### config.mk
export PLATFORM = ihp-sg13g2
export DESIGN_NAME = uart_rx_param
export DESIGN_NICKNAME = d
export VERILOG_FILES = /design/src/rtl/uart_rx_param.sv
export SDC_FILE = /design/constraint.sdc
export NUM_CORES = 1
export LEC_CHECK = 0
export ABC_AREA = 1
export BUFFER_PORTS_ARGS = -buffer_cell sg13g2_buf_4
export CAP_MARGIN = 20
export CORE_MARGIN = 20
export CORE_UTILIZATION = 45
export DETAILED_ROUTE_END_ITERATION = 8
export GPL_TIMING_DRIVEN = 0
export PLACE_DENSITY_LB_ADDON = 0.05
export SYNTH_ARGS = -nofsm -noshare
export SYNTH_HDL_FRONTEND = slang
export SYNTH_SLANG_ARGS = --single-unit
### constraint.sdc
create_clock -name sys_clk -period 1.64 [get_ports sys_clk]
set_input_delay 0.082 -clock sys_clk [delete_from_list [all_inputs] [get_ports sys_clk]]
set_output_delay 0.082 -clock sys_clk [all_outputs]
set_load 0.1 [all_outputs]
### src/rtl/uart_rx_param.sv
// Parametrised UART receiver: synchronised line, false-start rejection,
// per-word parity/framing flags, break detection and valid/ready output.
module uart_rx_param #(
   parameter int CLK_HZ    = 100000000,
   parameter int BAUD      = 1000000,
   parameter int DATA_BITS = 8,
   parameter int PARITY    = 0,
   parameter int STOP_BITS = 1
) (
   input  logic                 sys_clk,
   input  logic                 sys_nrst,
   input  logic                 uart_rx,
   output logic [DATA_BITS-1:0] rx_data,
   output logic                 rx_valid,
   input  logic                 rx_ready,
   output logic                 parity_err,
   output logic                 frame_err,
   output logic                 overrun,
   output logic                 break_det
);

   localparam int DIV  = CLK_HZ / BAUD;
   localparam int HALF = DIV / 2;
   localparam int CW   = $clog2(DIV);

   localparam logic [CW-1:0] T_FULL = CW'(DIV - 1);
   localparam logic [CW-1:0] T_HALF = CW'(HALF - 1);
   localparam logic [2:0]    B_LAST = 3'(DATA_BITS - 1);
   localparam logic          S_LAST = 1'(STOP_BITS - 1);

   generate
      if (DIV < 8) begin : g_bad_div
         $error("uart_rx_param: CLK_HZ/BAUD must be >= 8");
      end
   endgenerate

   typedef enum logic [2:0] {
      S_IDLE,
      S_START,
      S_DATA,
      S_PAR,
      S_STOP,
      S_BRK
   } state_t;

   state_t               state_q, state_d;
   logic [1:0]           sync_q;
   logic                 rxs;
   logic [CW-1:0]        cnt_q, cnt_d;
   logic [2:0]           bit_q, bit_d;
   logic [DATA_BITS-1:0] sh_q, sh_d;
   logic                 pb_q, pb_d;
   logic                 fe_q, fe_d;
   logic                 st_q, st_d;
   logic                 tick;
   logic                 done;
   logic                 brk;
   logic                 par_x;
   logic                 perr;

   always_ff @(posedge sys_clk or negedge sys_nrst) begin
      if (!sys_nrst) begin
         sync_q <= 2'b11;
      end else begin
         sync_q <= {sync_q[0], uart_rx};
      end
   end

   assign rxs = sync_q[1];

   // the start bit is sampled at its middle, every later bit a full DIV on
   assign tick = (state_q == S_START) ? (cnt_q == T_HALF)
                                      : (cnt_q == T_FULL);

   always_ff @(posedge sys_clk or negedge sys_nrst) begin
      if (!sys_nrst) begin
         state_q <= S_IDLE;
         cnt_q   <= '0;
         bit_q   <= '0;
         sh_q    <= '0;
         pb_q    <= 1'b0;
         fe_q    <= 1'b0;
         st_q    <= 1'b0;
      end else begin
         state_q <= state_d;
         cnt_q   <= cnt_d;
         bit_q   <= bit_d;
         sh_q    <= sh_d;
         pb_q    <= pb_d;
         fe_q    <= fe_d;
         st_q    <= st_d;
      end
   end

   always_comb begin
      state_d = state_q;
      cnt_d   = cnt_q + 1'b1;
      bit_d   = bit_q;
      sh_d    = sh_q;
      pb_d    = pb_q;
      fe_d    = fe_q;
      st_d    = st_q;
      done    = 1'b0;
      brk     = 1'b0;
      unique case (state_q)
         S_IDLE: begin
            cnt_d = '0;
            fe_d  = 1'b0;
            st_d  = 1'b0;
            if (!rxs) state_d = S_START;
         end
         S_START: begin
            if (tick) begin
               cnt_d = '0;
               if (rxs) begin
                  state_d = S_IDLE;
               end else begin
                  state_d = S_DATA;
                  bit_d   = '0;
               end
            end
         end
         S_DATA: begin
            if (tick) begin
               cnt_d = '0;
               sh_d  = {rxs, sh_q[DATA_BITS-1:1]};
               if (bit_q == B_LAST) begin
                  state_d = (PARITY != 0) ? S_PAR : S_STOP;
               end else begin
                  bit_d = bit_q + 1'b1;
               end
            end
         end
         S_PAR: begin
            if (tick) begin
               cnt_d   = '0;
               pb_d    = rxs;
               state_d = S_STOP;
            end
         end
         S_STOP: begin
            if (tick) begin
               cnt_d = '0;
               fe_d  = fe_q | ~rxs;
               // all-zero frame through the first stop bit is a break
               if (!st_q && !rxs && (sh_q == '0) &&
                   ((PARITY == 0) || !pb_q)) begin
                  brk     = 1'b1;
                  state_d = S_BRK;
               end else if (st_q == S_LAST) begin
                  done    = 1'b1;
                  state_d = S_IDLE;
               end else begin
                  st_d = 1'b1;
               end
            end
         end
         S_BRK: begin
            cnt_d = '0;
            if (rxs) state_d = S_IDLE;
         end
         default: begin
            state_d = S_IDLE;
         end
      endcase
   end

   always_comb begin
      par_x = ^{sh_q, pb_q};
      perr  = 1'b0;
      if (PARITY == 1) begin
         perr = ~par_x;
      end else if (PARITY == 2) begin
         perr = par_x;
      end
   end

   always_ff @(posedge sys_clk or negedge sys_nrst) begin
      if (!sys_nrst) begin
         rx_data    <= '0;
         rx_valid   <= 1'b0;
         parity_err <= 1'b0;
         frame_err  <= 1'b0;
         overrun    <= 1'b0;
         break_det  <= 1'b0;
      end else begin
         break_det <= brk;
         if (done) begin
            if (rx_valid && !rx_ready) begin
               overrun <= 1'b1;
            end else begin
               rx_data    <= sh_q;
               parity_err <= perr;
               frame_err  <= fe_d;
               rx_valid   <= 1'b1;
               if (rx_valid) overrun <= 1'b0;
            end
         end else if (rx_valid && rx_ready) begin
            rx_valid <= 1'b0;
            overrun  <= 1'b0;
         end
      end
   end

endmodule
# Yosys cells after proc, flatten, opt, wreduce, memory -nomap -nowiden
# Index checks and enable logic that the tools add are counted.
classes:
  addsub: 2
  eq_ne: 21
  mux: 38
  bitwise_logic: 3
  reduce_logical: 21
op_table:
  columns: ["cell", "n"]
  rows:
  - ["2-to-1 mux 3 bit", 13]
  - ["!= test 2 bit, second input constant", 11]
  - ["2-to-1 mux 1 bit", 18]
  - ["one-hot mux 3 bit (6 select lines)", 1]
  - ["one-hot mux 7 bit (2 select lines)", 1]
  - ["equality test 3 bit, second input constant", 3]
  - ["logical NOT 8 bit", 1]
  - ["AND reduction 2 bit", 4]
  - ["AND reduction 8 bit", 1]
  - ["adder 7 x 1 -> 7 bit, second input constant", 1]
  - ["equality test 7 x 6 -> 1 bit, second input constant", 1]
  - ["equality test 7 bit, second input constant", 1]
  - ["2-to-1 mux 7 bit", 1]
  - ["equality test 3 x 2 -> 1 bit, second input constant", 2]
  - ["one-hot mux 3 bit (2 select lines)", 1]
  - ["nonzero test 2 bit", 3]
  - ["AND reduction 5 bit", 1]
  - ["logical AND 1 bit", 4]
  - ["one-hot mux 1 bit (2 select lines)", 2]
  - ["OR reduction 4 bit", 1]
  - ["adder 3 x 1 -> 3 bit, second input constant", 1]
  - ["equality test 3 x 1 -> 1 bit, second input constant", 1]
  - ["logical NOT 1 bit", 3]
  - ["logical NOT 3 bit", 1]
  - ["other kinds (7)", 8]
totals:
  register_bits: 37
  in_bits: 4
  output_inout_bits: 13

# Longest topological paths before layout
# Gate-level depths: netlist (run 1).
logic_depth:
  ltp_word: 8
  depth_mapped: 10
  depth_no_buf: 9

# Worst setup path after synthesis (run 1)
# No wires, ideal clock.
synth_path:
  kind: "register to register"
  from: "register rx_valid"
  to: "register frame_err"
  setup_ps: 119
  arrival_time_ps: 970
  t_required_ps: 1521
  setup_slack_ps: 550
  stages_incl_launch_ff: 7
  cell_sequence: "dfrbpq_1 nor2b_1 inv_1 nand3_1 buf_2 nand2_1 nand2_1"
synth_via:
  elab_chain_len: 3
synth_rtl:
  columns: ["item", "line_no", "source"]
  rows:
  - ["from (decl)", "14", "output logic rx_valid,"]
  - ["from (signal assigned)", "181", "rx_valid <= 1'b0;"]
  - ["from (signal assigned)", "195", "rx_valid <= 1'b1;"]
  - ["from (signal assigned)", "199", "rx_valid <= 1'b0;"]
  - ["logical AND 1 bit", "189", "if (rx_valid && !rx_ready) begin"]
  - ["NOT 1 bit (no source line)", null, null]
  - ["AND reduction 2 bit (no source line)", null, null]
  - ["to (signal assigned)", "183", "frame_err <= 1'b0;"]
  - ["to (signal assigned)", "194", "frame_err <= fe_d;"]
  - ["to (decl)", "17", "output logic frame_err,"]
# No other way between the ends.
# A chain may end at the register's enable or synchronous reset.

# Final worst setup path (run 1)
layout_path:
  from: "register state_q[0]"
  to: "register sh_q[2]"
layout_via:
  elab_chain_len: 3
  elab_cells_between_ends: 4
  cone_classes: "eq/ne (2); mux (1); reduce/logical (1)"
layout_rtl:
  columns: ["item", "line_no", "source"]
  rows:
  - ["from (decl)", "46", "state_t state_q, state_d;"]
  - ["from (signal assigned)", "85", "state_q <= state_d;"]
  - ["equality test 3 x 1 -> 1 bit", "72", "assign tick = (state_q == S_START) ? (cnt_q == T_HALF)"]
  - ["2-to-1 mux 1 bit", "72", null]
  - ["AND reduction 2 bit (no source line) (*)", null, null]
  - ["to (signal assigned)", "80", "sh_q <= '0;"]
  - ["to (signal assigned)", "88", "sh_q <= sh_d;"]
  - ["to (decl)", "51", "logic [DATA_BITS-1:0] sh_q, sh_d;"]
# Mark *: on every way between the ends. The rest lies on a longest branch, timed or not.

==> metrics.md, run 1 <==
| Metric | Value |
|---|---|
| Slowest cell on crit path | dfrbpq_1 |
| Clk slew on worst S/H paths | ~40 ps |
| Clk sink count | 37 |
| Drt total wl | 4.81 mm |
| Gr usage total | about 4.7% |
| Clock Tree Root | buf_4 |
| FF/Latch Area | about 1800 µm² |
| Metal2 Resource Use GR | 11.4% |
| Initial core utilization | a little under half |
| Worst Hold End | overrun |
| Number of buffers added on ports | 15 |
| Drt via density | between 5 and 6 |
| Pwr Density | 611 nW/µm² |
| Tap cell count | 0 |
| CP Launch Type | flip-flop |
| # diodes | 0 |
| DPL Wire Length | between 3 and 4 mm |
| Vias in the first global route | 1379 |
| Clock buffer count from CTS | 9 |
| CP Class | flip-flop to flip-flop |
| GR Overflow Total | 0 |
| Max-slew headroom | 90.8% |
| R2R Setup Slk | about 260 ps |
| Post-synthesis net count | around 210 |
| Hold_buf cts | 1 |
| Setup-failing EPs final | 0 |
| Clk buf depth | 2 |
| Crit Path Max Fanout | 8 |
| Lkg Pwr | approximately 210 nW |
| Metal3 usage | 7.81% |
| Area grow syn2layout | 14.0% |
| Chip height | around 120 µm |
| Synthesized area | about 3200 µm² |
| Synth area leader | dfrbpq_1 |
| Grt Metal4 use | 0% |
| WP buf/inv | 4 |
| CP required | 1730 ps |
| Worst-Skew Late Latency | 220 ps |
| Min-Delay Startpoint | rx_ready |
| Critical path depth | 10 |
| Share of cells above drive strength 1 | ~16% |
| Final Max Slew Viols | 0 |
| Hold WC Path Type | input port to flip-flop |
| Cells on worst reg2reg path | 10 |
| Largest net degree at the start of global routing | 9 |
| Max-fanout violation count | 0 |
| Max_cap viols | 0 |
| Sum Neg Setup Slack | 0 ps |
| Gr busiest metal | Metal2 |
| Synth Warn # | 1 |
| Core region area | approximately 6700 µm² |
| Area of the multi-input gates | 1180 µm² |
| Initial DRT Pass Iterations | 4 |
| Number of remaining DRC errors | 0 |
| Fin crit share | a little over four fifths |
| Synth cell types | 25 |
| Worst-Margin Slew | around 230 ps |
| VDD IR-drop max | between 0.006 and 0.007 V |
| Layout Skew | 2.88 ps |
| # fillers | roughly 380 |
| GPL Wtd Cong | 0.493 |
| Number of antenna-violating nets in the routed design | 0 |
| Chip Width | 124 µm |
| Post-Syn Instances | approximately 210 |
| Hold Fails Final Rpt | 0 |
| WL/cell | 19.5 µm |
| Initial antenna violation count | 0 |
| Crit path DAT | between 1000 and 1500 ps |
| Total number of H-tree levels | 3 |
| Final #Nets | ~250 |
| Top-area cell type share of the netlist area | 56.7% |
| DR vias | ~1400 |
| CP max stage delay | 260 ps |
| Initial DRC Count | 63 |
| Worst slack, placed | between 200 and 300 ps |
| RSZ-0062 raised after global routing | false |
| Synth area leaders | dfrbpq_1 (57%), nand2_1 (13%), nor2_1 (5.9%) |
| Post-cts resize count | 0 |
| Hold Path Depth | 4 |
| Critical path's most frequent cell | nand2_2 |
| Row count | 21 |
| Crit. End Element | flip-flop |
| Largest delay share family, worst path | simple AND/OR/NAND/NOR gates |
| Post-CTS setup buffers | 0 |
| Tmin final | ~1400 ps |
| Syn_area_per_cell | 15.3 µm² |
| RR Endpoint | sh_q[2] |
| Final WS setup | between 200 and 300 ps |
| Io pins | 17 |
| Cell Chain, Critical Path | inv_4 > nor3_2 > nor2_1 > nor2b_2 > nand2_2 > inv_2 > nand2_2 > buf_4 > buf_1 > o21ai_1 |
| F_max | roughly 0.73 GHz |
| Status | complete, no violations |
| Yosys reg bits | 37 |
| First-pass GRT wire length | between 7 and 8 mm |
| CTS tree | done |
| Worst r2r src | state_q[0] |
| Post-synthesis sequential area ratio | a little under three fifths |
| Die footprint | 15400 µm² |
## worst max path at each step
stage | from | endpoint | slack, ps
after floorplan | rx_valid | frame_err | 550
after global placement | state_q[0] | frame_err | 400
after detailed placement | state_q[0] | sh_q[2] | 270
after CTS | state_q[0] | sh_q[2] | 260
after global routing | state_q[0] | sh_q[2] | 150
final | state_q[0] | sh_q[2] | 260
## cell type report
cell class,count,share of cell area (%)
inverter,28,4.43
clock buffer,9,3.59
clock inverter,3,0.448
timing repair buffer,25,8.22
multi-input combinational,140,32.5
buffer,3,0.847
tie,1,0.199
sequential,37,49.8
## tightest hold or removal path, cell delays in order
cell and delay [ps]:
buf_4 70, nand2_1 40, inv_1 30, a21oi_1 30
## cell usage after synthesis
cell type,count
a21oi_1,9
a221oi_1,1
and2_1,2
buf_1,1
buf_2,1
buf_4,1
dfrbpq_1,37
inv_1,25
inv_2,2
inv_4,1
nand2_1,56
nand2_2,4
nand2b_1,2
nand3_1,7
nand3b_1,1
nand4_1,1
nor2_1,26
nor2_2,2
nor2b_1,4
nor2b_2,2
nor3_1,6
nor3_2,3
o21ai_1,12
tielo,1
xnor2_1,2
## flip-flops by register name, indices dropped and copies added, names as in the netlist, 2 cells and up
register and flops:
sync_q 2, cnt_q 7, rx_data 8, state_q 3
bit_q 3, sh_q 8
## where the power goes
| group | total [W] | switching, W | internal [W] |
|---|---|---|---|
| clock | 0.000408 | 0.000202 | 0.000206 |
| sequential | 0.00141 | 0.0000673 | 0.00135 |
| combinational | 0.000403 | 0.000251 | 0.000152 |
| total | 0.00222 | 0.000521 | 0.00170 |
## stage by stage
stage / hold slack [ps] / power (W) / util, % / cell area [µm²] / cells
finish: 61.5 / 0.00222 / 54.6 / 3640 / 246
global route: 61.5 / 0.00233 / 54.6 / 3640 / 246
CTS: 59.4 / 0.00224 / 54.6 / 3640 / 246
detailed placement: 187 / 0.00183 / 52.2 / 3480 / 233
global placement: 185 / 0.00180 / 51.2 / 3410 / 224
floorplan: 133 / 0.00172 / - / 3200 / 209
## placed cells by master, fill, tap and decap left out
cell type / synthesis / final
nand2_1: 56 / 56
dfrbpq_1: 37 / 37
inv_1: 25 / 28
nor2_1: 26 / 26
buf_4: 1 / 25
o21ai_1: 12 / 12
buf_1: 1 / 10
a21oi_1: 9 / 9
nand3_1: 7 / 7
nor3_1: 6 / 6
nor2b_1: 4 / 4
nand2_2: 4 / 4
nor3_2: 3 / 3
nor2_2: 2 / 2
nor2b_2: 2 / 2
inv_2: 2 / 2
nand2b_1: 2 / 2
xnor2_1: 2 / 2
and2_1: 2 / 2
inv_4: 1 / 1
nand4_1: 1 / 1
buf_2: 1 / 1
nand3b_1: 1 / 1
a221oi_1: 1 / 1
tielo: 1 / 1
dlygate4sd3_1: 0 / 1
## logic make-up after synthesis
logic type / Yosys count / synth area share, %
buffers and inverters: 31 / 6.02
xor gates and xnor gates: 2 / 0.909
AOI/OAI and AO/OA: 22 / 6.42
DFF: 37 / 56.7
other: 1 / 0.227
and+or+nand+nor: 116 / 29.7
## per-layer routing
layer / share of wire, % / wire length [µm] / vias to the layer above
Metal5: 0 / 0 / -
Metal4: 1.5 / 74 / 0
Metal3: 47 / 2250 / 19
Metal2: 52 / 2480 / 581
Metal1: - / - / 757
Power figures use the tool's default switching activity.
==> run 2: changes to the inputs <==
--- a/config.mk
+++ b/config.mk
@@ -5,7 +5,7 @@
 export SDC_FILE = /design/constraint.sdc
 export NUM_CORES = 1
 export LEC_CHECK = 0
-export ABC_AREA = 1
+export ABC_AREA = 0
 export BUFFER_PORTS_ARGS = -buffer_cell sg13g2_buf_4
 export CAP_MARGIN = 20
 export CORE_MARGIN = 20
==> constraint.sdc (replaced) <==
create_clock -name sys_clk -period 1.4 [get_ports sys_clk]
set_input_delay 0.07 -clock sys_clk [delete_from_list [all_inputs] [get_ports sys_clk]]
set_output_delay 0.07 -clock sys_clk [all_outputs]
set_load 0.1 [all_outputs]
==> metrics.md, run 2 <==
| Metric | Value |
|---|---|
| Cell area after layout | 3830 µm² (was 3640 µm²) |
| Switch share | 18.6% (was 23.4%) |
| CP required | 1510 ps (was 1730 ps) |
| Max-slew headroom | 89.4% (was 90.8%) |
| Count leader, synth | dfrbpq_1 (was nand2_1) |
| Cells on worst reg2reg path | 8 (was 10) |
| Critical path depth | 8 (was 10) |
| Max_cap viols | 0 (unchanged) |
| Synth area leaders | dfrbpq_1 (57%), mux2_1 (10%), nor2_1 (3.7%) (was dfrbpq_1 (57%), nand2_1 (13%), nor2_1 (5.9%)) |
| Area grow syn2layout | 21.0% (was 14.0%) |
| Core region area | 6630 µm² (was 6670 µm²) |
| Io pins | 17 (unchanged) |
| Xor and xnor area share after synthesis | 2.75% (was 0.909%) |
| Largest family of logic cells by synthesized area | simple AND/OR/NAND/NOR gates (unchanged) |
| F_max | 0.746 GHz (was 0.725 GHz) |
| Initial DRT Pass Iterations | 4 (unchanged) |
| Final #Nets | 216 (was 249) |
| Fin crit share | 95.7% (was 84.1%) |
| Initial DRC Count | 127 (was 63) |
| Commonest cells after routing, fill and taps aside | dfrbpq_1 (36), buf_4 (27), buf_1 (19) (was nand2_1 (56), dfrbpq_1 (37), inv_1 (28)) |
| Number of remaining DRC errors | 0 (unchanged) |
| Synth Warn # | 1 (unchanged) |
| Clock network fraction of total power | 20.2% (was 18.4%) |
| Setup-failing EPs final | 0 (unchanged) |
| Yosys reg bits | 37 (unchanged) |
| Lkg Pwr | 199 nW (was 206 nW) |
| Internal | 0.00195 W (was 0.00170 W) |
| Comb pwr share | 12.1% (was 18.1%) |
| Top Registers | rx_data x8, sh_q x8, cnt_q x7 (unchanged) |
| Tap cell count | 0 (unchanged) |
| Clock Tree Root | buf_4 (unchanged) |
| Worst-Skew Late Latency | 220 ps (about the same) |
| Primary FF master, synth | dfrbpq_1 (unchanged) |
| Post-synthesis net count | 163 (was 213) |
| Total number of H-tree levels | 3 (unchanged) |
| First-pass GRT wire length | 8.29 mm (was 7.93 mm) |
| # fillers | 355 (was 383) |
| Placed cell areas | 3460 µm² (was 3480 µm²) |
| Synth area leader | dfrbpq_1 (unchanged) |
| Slowest cell on crit path | dfrbpq_2 (was dfrbpq_1) |
| Row count | 21 (unchanged) |
| CP max stage delay | 210 ps (was 260 ps) |
| Gr usage total | 4.84% (was 4.70%) |
| FF/Latch Area | 1810 µm² (about the same) |
| Most common cell after layout, fill and taps aside | dfrbpq_1 (was nand2_1) |
| Crit Path Max Fanout | 5 (was 8) |
| Switch Pwr | 0.000446 W (was 0.000521 W) |
| Drt total wl | 5.05 mm (was 4.81 mm) |
| Syn_area_per_cell | 19.9 µm² (was 15.3 µm²) |
| Tmin final | 1340 ps (was 1380 ps) |
| Chip Width | 124 µm (about the same) |
| Hold WC Path Type | input port to flip-flop (unchanged) |
| Clk buf depth | 2 (unchanged) |
| Crit. End Element | flip-flop (unchanged) |
| DR vias | 1256 (was 1357) |
| Die footprint | 15300 µm² (was 15400 µm²) |
| Final Power | 0.00240 W (was 0.00222 W) |
| Detail Route Metal4 WL | 158 µm (was 74 µm) |
| CP Launch Type | flip-flop (unchanged) |
| GR Overflow Total | 0 (unchanged) |
| Layout Skew | 4.42 ps (was 2.88 ps) |
| CP Class | flip-flop to flip-flop (unchanged) |
| Status | complete, no violations (unchanged) |
| Complex-gate fraction of the synthesized area | 5.73% (was 6.42%) |
| Max-fanout violation count | 0 (unchanged) |
| Number of antenna-violating nets in the routed design | 0 (unchanged) |
| Drt via density | 5.90 (was 5.52) |
| Commonest cells in the netlist | dfrbpq_1 (37), mux2_1 (18), nor2_1 (16) (was nand2_1 (56), dfrbpq_1 (37), nor2_1 (26)) |
| Largest delay share family, worst path | simple AND/OR/NAND/NOR gates (unchanged) |
| Share of cells above drive strength 1 | 22.1% (was 16.3%) |
| Clk sink count | 37 (unchanged) |
| Synthesized area | 3160 µm² (was 3200 µm²) |
| Hold Fails Final Rpt | 0 (unchanged) |
| Number of buffers added on ports | 15 (unchanged) |
| Vias in the first global route | 1364 (was 1379) |
| CTS tree | done (unchanged) |
| Metal3 wire length | 2.13 mm (was 2.25 mm) |
| WL/cell | 23.7 µm (was 19.5 µm) |
| Critical path's most frequent cell | buf_8 (was nand2_2) |
| Clk slew on worst S/H paths | 40 ps (about the same) |
| WP buf/inv | 3 (was 4) |
| Top-area cell type share of the netlist area | 57.3% (was 56.7%) |
| Pwr Density | 627 nW/µm² (was 611 nW/µm²) |
| DPL Wire Length | 3.63 mm (was 3.67 mm) |
| Mux contribution to synthesized area | 10.3% (was 0%) |
| Largest net degree at the start of global routing | 9 (unchanged) |
| Hold Path Depth | 3 (was 4) |
| Synth cell types | 30 (was 25) |
| # diodes | 0 (unchanged) |
| Crit path DAT | 1450 ps (was 1470 ps) |
| Sequential share of power | 67.7% (was 63.5%) |
| Area of the multi-input gates | 1210 µm² (was 1180 µm²) |
| WHS | 67.8 ps (was 61.5 ps) |
| RSZ-0062 raised after global routing | true (was false) |
| Chip height | 124 µm (about the same) |
| Initial antenna violation count | 0 (unchanged) |
| Post-Syn Instances | 159 (was 209) |
| Post-synthesis sequential area ratio | 57.3% (was 56.7%) |
| Worst-Margin Slew | 266 ps (was 230 ps) |
| Area share of and/or/nand/nor cells after synthesis | 19.3% (was 29.7%) |
| Final Max Slew Viols | 0 (unchanged) |
| Wl on Metal2 | 2.76 mm (was 2.48 mm) |
| Clock buffer count from CTS | 9 (unchanged) |
| Initial core utilization | 47.7% (was 47.9%) |
| Cell Chain, Critical Path | buf_8 > nor2b_2 > and4_1 > o21ai_1 > nor4_2 > buf_8 > buf_2 > mux2_1 (was inv_4 > nor3_2 > nor2_1 > nor2b_2 > nand2_2 > inv_2 > nand2_2 > buf_4 > buf_1 > o21ai_1) |
| GPL Wtd Cong | 0.487 (was 0.493) |
| VDD IR-drop max | 0.00565 V (was 0.00627 V) |
-- run 2: changes by cell type in the layout (fill, tap and decap cells not counted), moves of 4 or more --
cell / before / now
buf_1: 10 / 19
nor2b_1: 4 / 9
buf_8: 0 / 4
nor3_1: 6 / 2
inv_1: 28 / 12
mux2_1: 0 / 18
nor2_1: 26 / 16
nand2_2: 4 / 0
nand2_1: 56 / 7
a21oi_1: 9 / 2
-- run 2: repair_timing --
item                       CTS  global route
pin swaps                    3             4
setup endpoints to repair   27            26
setup buffers               12             6
hold endpoints to repair     1             0
resized for setup           11             7
hold buffers                 1             0
-- run 2: power by group through the flow --
| stage | combinational [W] | clock, W | sequential (W) |
|---|---|---|---|
| 6_report | 0.000289 | 0.000485 | 0.00162 |
| 3_5_place_dp | 0.000249 | 0 | 0.00164 |
| 3_3_place_gp | 0.000225 | 0 | 0.00164 |
| 4_1_cts | 0.000284 | 0.000498 | 0.00162 |
| 2_1_floorplan | 0.000187 | 0 | 0.00163 |
| 5_1_grt | 0.000328 | 0.000537 | 0.00163 |
-- run 2: final cells by class --
| class | count | area share, % |
|---|---|---|
| Buffer | 4 | 1.56 |
| Clock buffer | 9 | 3.41 |
| Clock inverter | 3 | 0.427 |
| Inverter | 10 | 1.47 |
| Multi-Input combinational cell | 106 | 31.6 |
| Sequential cell | 37 | 47.4 |
| Tie cell | 1 | 0.190 |
| Timing Repair Buffer | 43 | 13.9 |
-- run 2: metrics by stage --
| step | util, % | TNS [ps] | cells | setup WS (ps) |
|---|---|---|---|---|
| 2_1_floorplan | - | 0 | 159 | 171 |
| 3_3_place_gp | 51.0 | 0 | 174 | 74.3 |
| 3_5_place_dp | 52.2 | -6310 | 185 | -341 |
| 4_1_cts | 57.0 | 0 | 210 | 6.10 |
| 5_1_grt | 57.7 | -177 | 213 | -29.0 |
| 6_report | 57.7 | 0 | 213 | 59.6 |
-- run 2: cell families after synthesis --
group | Yosys count
buffers and inverters | 15
XOR/XNOR | 6
other | 1
multiplexers | 18
AND/OR/NAND/NOR | 64
AO/OA/AOI/OAI | 18
flip-flops | 37
-- run 2: path summary, 6_finish.rpt --
kind | startpoint | endpoint | slack (ps)
worst max register to register | state_q[0] | rx_data[2] | 60
worst max-delay path | state_q[0] | rx_data[2] | 60
worst min register to register | sync_q[0] | sync_q[1] | 200
worst min-delay path | rx_ready | rx_valid | 70
max in group asynchronous | sys_nrst | rx_data[6] | 760
min in group asynchronous | sys_nrst | state_q[1] | 180
-- run 2: worst min-delay path, cell delays in order --
cell and delay [ps]:
buf_4 70, nor2b_1 50, nand2b_1 70
-- run 2: routing by layer --
metal   vias to the layer above  track usage (%)  part of all wire, %
Metal1                      673                -                    -
Metal3                       28             7.29                   42
Metal5                        -                0                    0
Metal4                        0            0.274                  3.1
Metal2                      555             12.5                   55
==> run 3: changes to the inputs <==
--- a/config.mk
+++ b/config.mk
@@ -6,13 +6,14 @@
 export NUM_CORES = 1
 export LEC_CHECK = 0
 export ABC_AREA = 0
-export BUFFER_PORTS_ARGS = -buffer_cell sg13g2_buf_4
+export BUFFER_PORTS_ARGS = -buffer_cell sg13g2_buf_1
 export CAP_MARGIN = 20
 export CORE_MARGIN = 20
 export CORE_UTILIZATION = 45
 export DETAILED_ROUTE_END_ITERATION = 8
 export GPL_TIMING_DRIVEN = 0
 export PLACE_DENSITY_LB_ADDON = 0.05
+export REMOVE_ABC_BUFFERS = 1
 export SYNTH_ARGS = -nofsm -noshare
 export SYNTH_HDL_FRONTEND = slang
 export SYNTH_SLANG_ARGS = --single-unit
==> metrics.md, run 3 (synthesis results as in run 2) <==
| Metric | Value |
|---|---|
| Initial core utilization | 47.7% (unchanged) |
| CTS tree | done (unchanged) |
| Worst r2r src | state_q[0] (unchanged) |
| Clock buffer count from CTS | 9 (unchanged) |
| Share of cells above drive strength 1 | 12.7% (was 22.1%) |
| Gr usage total | 4.52% (was 4.84%) |
| Tap cell count | 0 (unchanged) |
| Chip height | 124 µm (unchanged) |
| Number of antenna-violating nets in the routed design | 0 (unchanged) |
| Max-fanout violation count | 0 (unchanged) |
| Crit path DAT | 1470 ps (was 1450 ps) |
| Cell area after layout | 3590 µm² (was 3830 µm²) |
| Cell Chain, Critical Path | buf_8 > nor2b_2 > and4_1 > o21ai_1 > buf_4 > nor4_2 > buf_8 > mux2_1 (was buf_8 > nor2b_2 > and4_1 > o21ai_1 > nor4_2 > buf_8 > buf_2 > mux2_1) |
| WL/cell | 23.0 µm (was 23.7 µm) |
| Final Power | 0.00237 W (was 0.00240 W) |
| Crit Path Max Fanout | 8 (was 5) |
| Hold Path Depth | 4 (was 3) |
| Worst Setup SP | state_q[0] (unchanged) |
| Final Max Slew Viols | 0 (unchanged) |
| Commonest cells after routing, fill and taps aside | dfrbpq_1 (36), buf_1 (31), mux2_1 (18) (was dfrbpq_1 (36), buf_4 (27), buf_1 (19)) |
| Tmin final | 1360 ps (was 1340 ps) |
| DPL Wire Length | 3.44 mm (was 3.63 mm) |
| RSZ-0062 raised after global routing | true (unchanged) |
| Clk buf depth | 2 (unchanged) |
| Chip Width | 124 µm (unchanged) |
| Lkg Pwr | 208 nW (was 199 nW) |
| F_max | 0.734 GHz (was 0.746 GHz) |
| Top Registers | rx_data x8, sh_q x8, cnt_q x7 (unchanged) |
| Min-Delay Startpoint | rx_ready (unchanged) |
| GR Overflow Total | 0 (unchanged) |
| Hold WC Path Type | input port to flip-flop (unchanged) |
| # diodes | 0 (unchanged) |
| CP required | 1500 ps (was 1510 ps) |
| Most common cell after layout, fill and taps aside | dfrbpq_1 (unchanged) |
| Total number of H-tree levels | 3 (unchanged) |
| Pwr Density | 660 nW/µm² (was 627 nW/µm²) |
| Drt total wl | 4.69 mm (was 5.05 mm) |
| Inst Count DP | 180 (was 185) |
| Placed cell areas | 3270 µm² (was 3460 µm²) |
| Clk slew on worst S/H paths | 40 ps (about the same) |
| Slowest cell on crit path | dfrbpq_2 (unchanged) |
| Fin crit share | 97.3% (was 95.7%) |
| Status | complete, no violations (unchanged) |
| Worst-Skew Late Latency | 220 ps (about the same) |
| Clock Tree Root | buf_4 (unchanged) |
| Cells on worst reg2reg path | 8 (unchanged) |
| Wl on Metal2 | 2.53 mm (was 2.76 mm) |
| Vias in the first global route | 1296 (was 1364) |
| Layout Skew | 5.25 ps (was 4.42 ps) |
| Max-slew headroom | 83.3% (was 89.4%) |
| Clk sink count | 37 (unchanged) |
| Row count | 21 (unchanged) |
| VDD IR-drop max | 0.00419 V (was 0.00565 V) |
| Sum Neg Setup Slack | 0 ps (unchanged) |
| Initial DRT Pass Iterations | 4 (unchanged) |
| Initial antenna violation count | 0 (unchanged) |
| Worst-Margin Slew | 420 ps (was 266 ps) |
| Final std cells w/o fill | 204 (was 213) |
| GPL Wtd Cong | 0.479 (was 0.487) |
| Detail Route Metal4 WL | 17 µm (was 158 µm) |
| Hold Fails Final Rpt | 0 (unchanged) |
| Largest net degree at the start of global routing | 9 (unchanged) |
| Initial DRC Count | 70 (was 127) |
| Crit. End Element | flip-flop (unchanged) |
| Metal3 wire length | 2.15 mm (was 2.13 mm) |
| Number of buffers added on ports | 15 (unchanged) |
| Critical path's most frequent cell | buf_8 (unchanged) |
| CP Launch Type | flip-flop (unchanged) |
| CP max stage delay | 200 ps (was 210 ps) |
| Max_cap viols | 0 (unchanged) |
| Setup-failing EPs final | 0 (unchanged) |
| Final #Nets | 207 (was 216) |
| Io pins | 17 (unchanged) |
| Number of remaining DRC errors | 0 (unchanged) |
| First-pass GRT wire length | 7.72 mm (was 8.29 mm) |
| Die footprint | 15300 µm² (unchanged) |
| Core region area | 6630 µm² (unchanged) |
| DR vias | 1219 (was 1256) |
| Drt via density | 5.98 (was 5.90) |
| CP Class | flip-flop to flip-flop (unchanged) |
| Area grow syn2layout | 13.4% (was 21.0%) |
[run 3: cell count changes in the layout (fill, tap and decap cells not counted)]
| cell | delta |
|---|---|
| buf_8 | -1 |
| buf_1 | +12 |
| buf_4 | -16 |
| buf_16 | -1 |
| buf_2 | -3 |
[run 3: path summary, 6_finish.rpt]
path / end / slack (ps)
worst min register to register: sync_q[1] / 190
max in group asynchronous: sync_q[1] / 820
worst min-delay path: overrun / 60
worst max-delay path: rx_data[5] / 40
min in group asynchronous: state_q[0] / 180
worst max register to register: rx_data[5] / 40
[run 3: report_power, final]
group | switching (W) | internal (W)
combinational | 0.000135 | 0.000136
sequential | 0.0000571 | 0.00156
clock | 0.000234 | 0.000242
total | 0.000426 | 0.00194
[run 3: worst max-delay path, delay by kind of cell, from the launching register on]
family	cells	cell delay (ps)
compound gates	1	80
buf+inv	3	320
flops	1	200
mux	1	170
simple gates	3	470
[run 3: layout make-up]
| cell class | instances | area (µm²) |
|---|---|---|
| clock buffer | 9 | 131 |
| inverter | 10 | 56.2 |
| multi-input combinational | 106 | 1210 |
| fill | 365 | 3040 |
| sequential | 37 | 1810 |
| clock inverter | 3 | 16.3 |
| timing repair buffer | 38 | 350 |
| tie | 1 | 7.26 |
[run 3: per-layer routing]
layer	global-route usage (%)	part of all wire (%)
Metal2	11.0	54
Metal3	7.47	46
Metal4	0	0.36
Metal5	0	0
[run 3: metrics by stage]
stage	util [%]	worst slack, ps	hold slack (ps)
2_1_floorplan	-	-195	121
3_3_place_gp	48.1	-535	182
3_5_place_dp	49.3	-516	180
4_1_cts	53.2	12.6	48.1
5_1_grt	54.1	-73.0	77.8
6_report	54.1	37.9	63.4
[run 3: what timing repair did]
| item | CTS | global route |
|---|---|---|
| hold buffers | 1 | 0 |
| endpoints found under the hold margin | 1 | 0 |
| setup buffers | 6 | 5 |
| gates resized for setup | 9 | 5 |
| pin swaps | 3 | 4 |
| setup endpoints to repair | 24 | 23 |
| gates cloned | 0 | 0 |
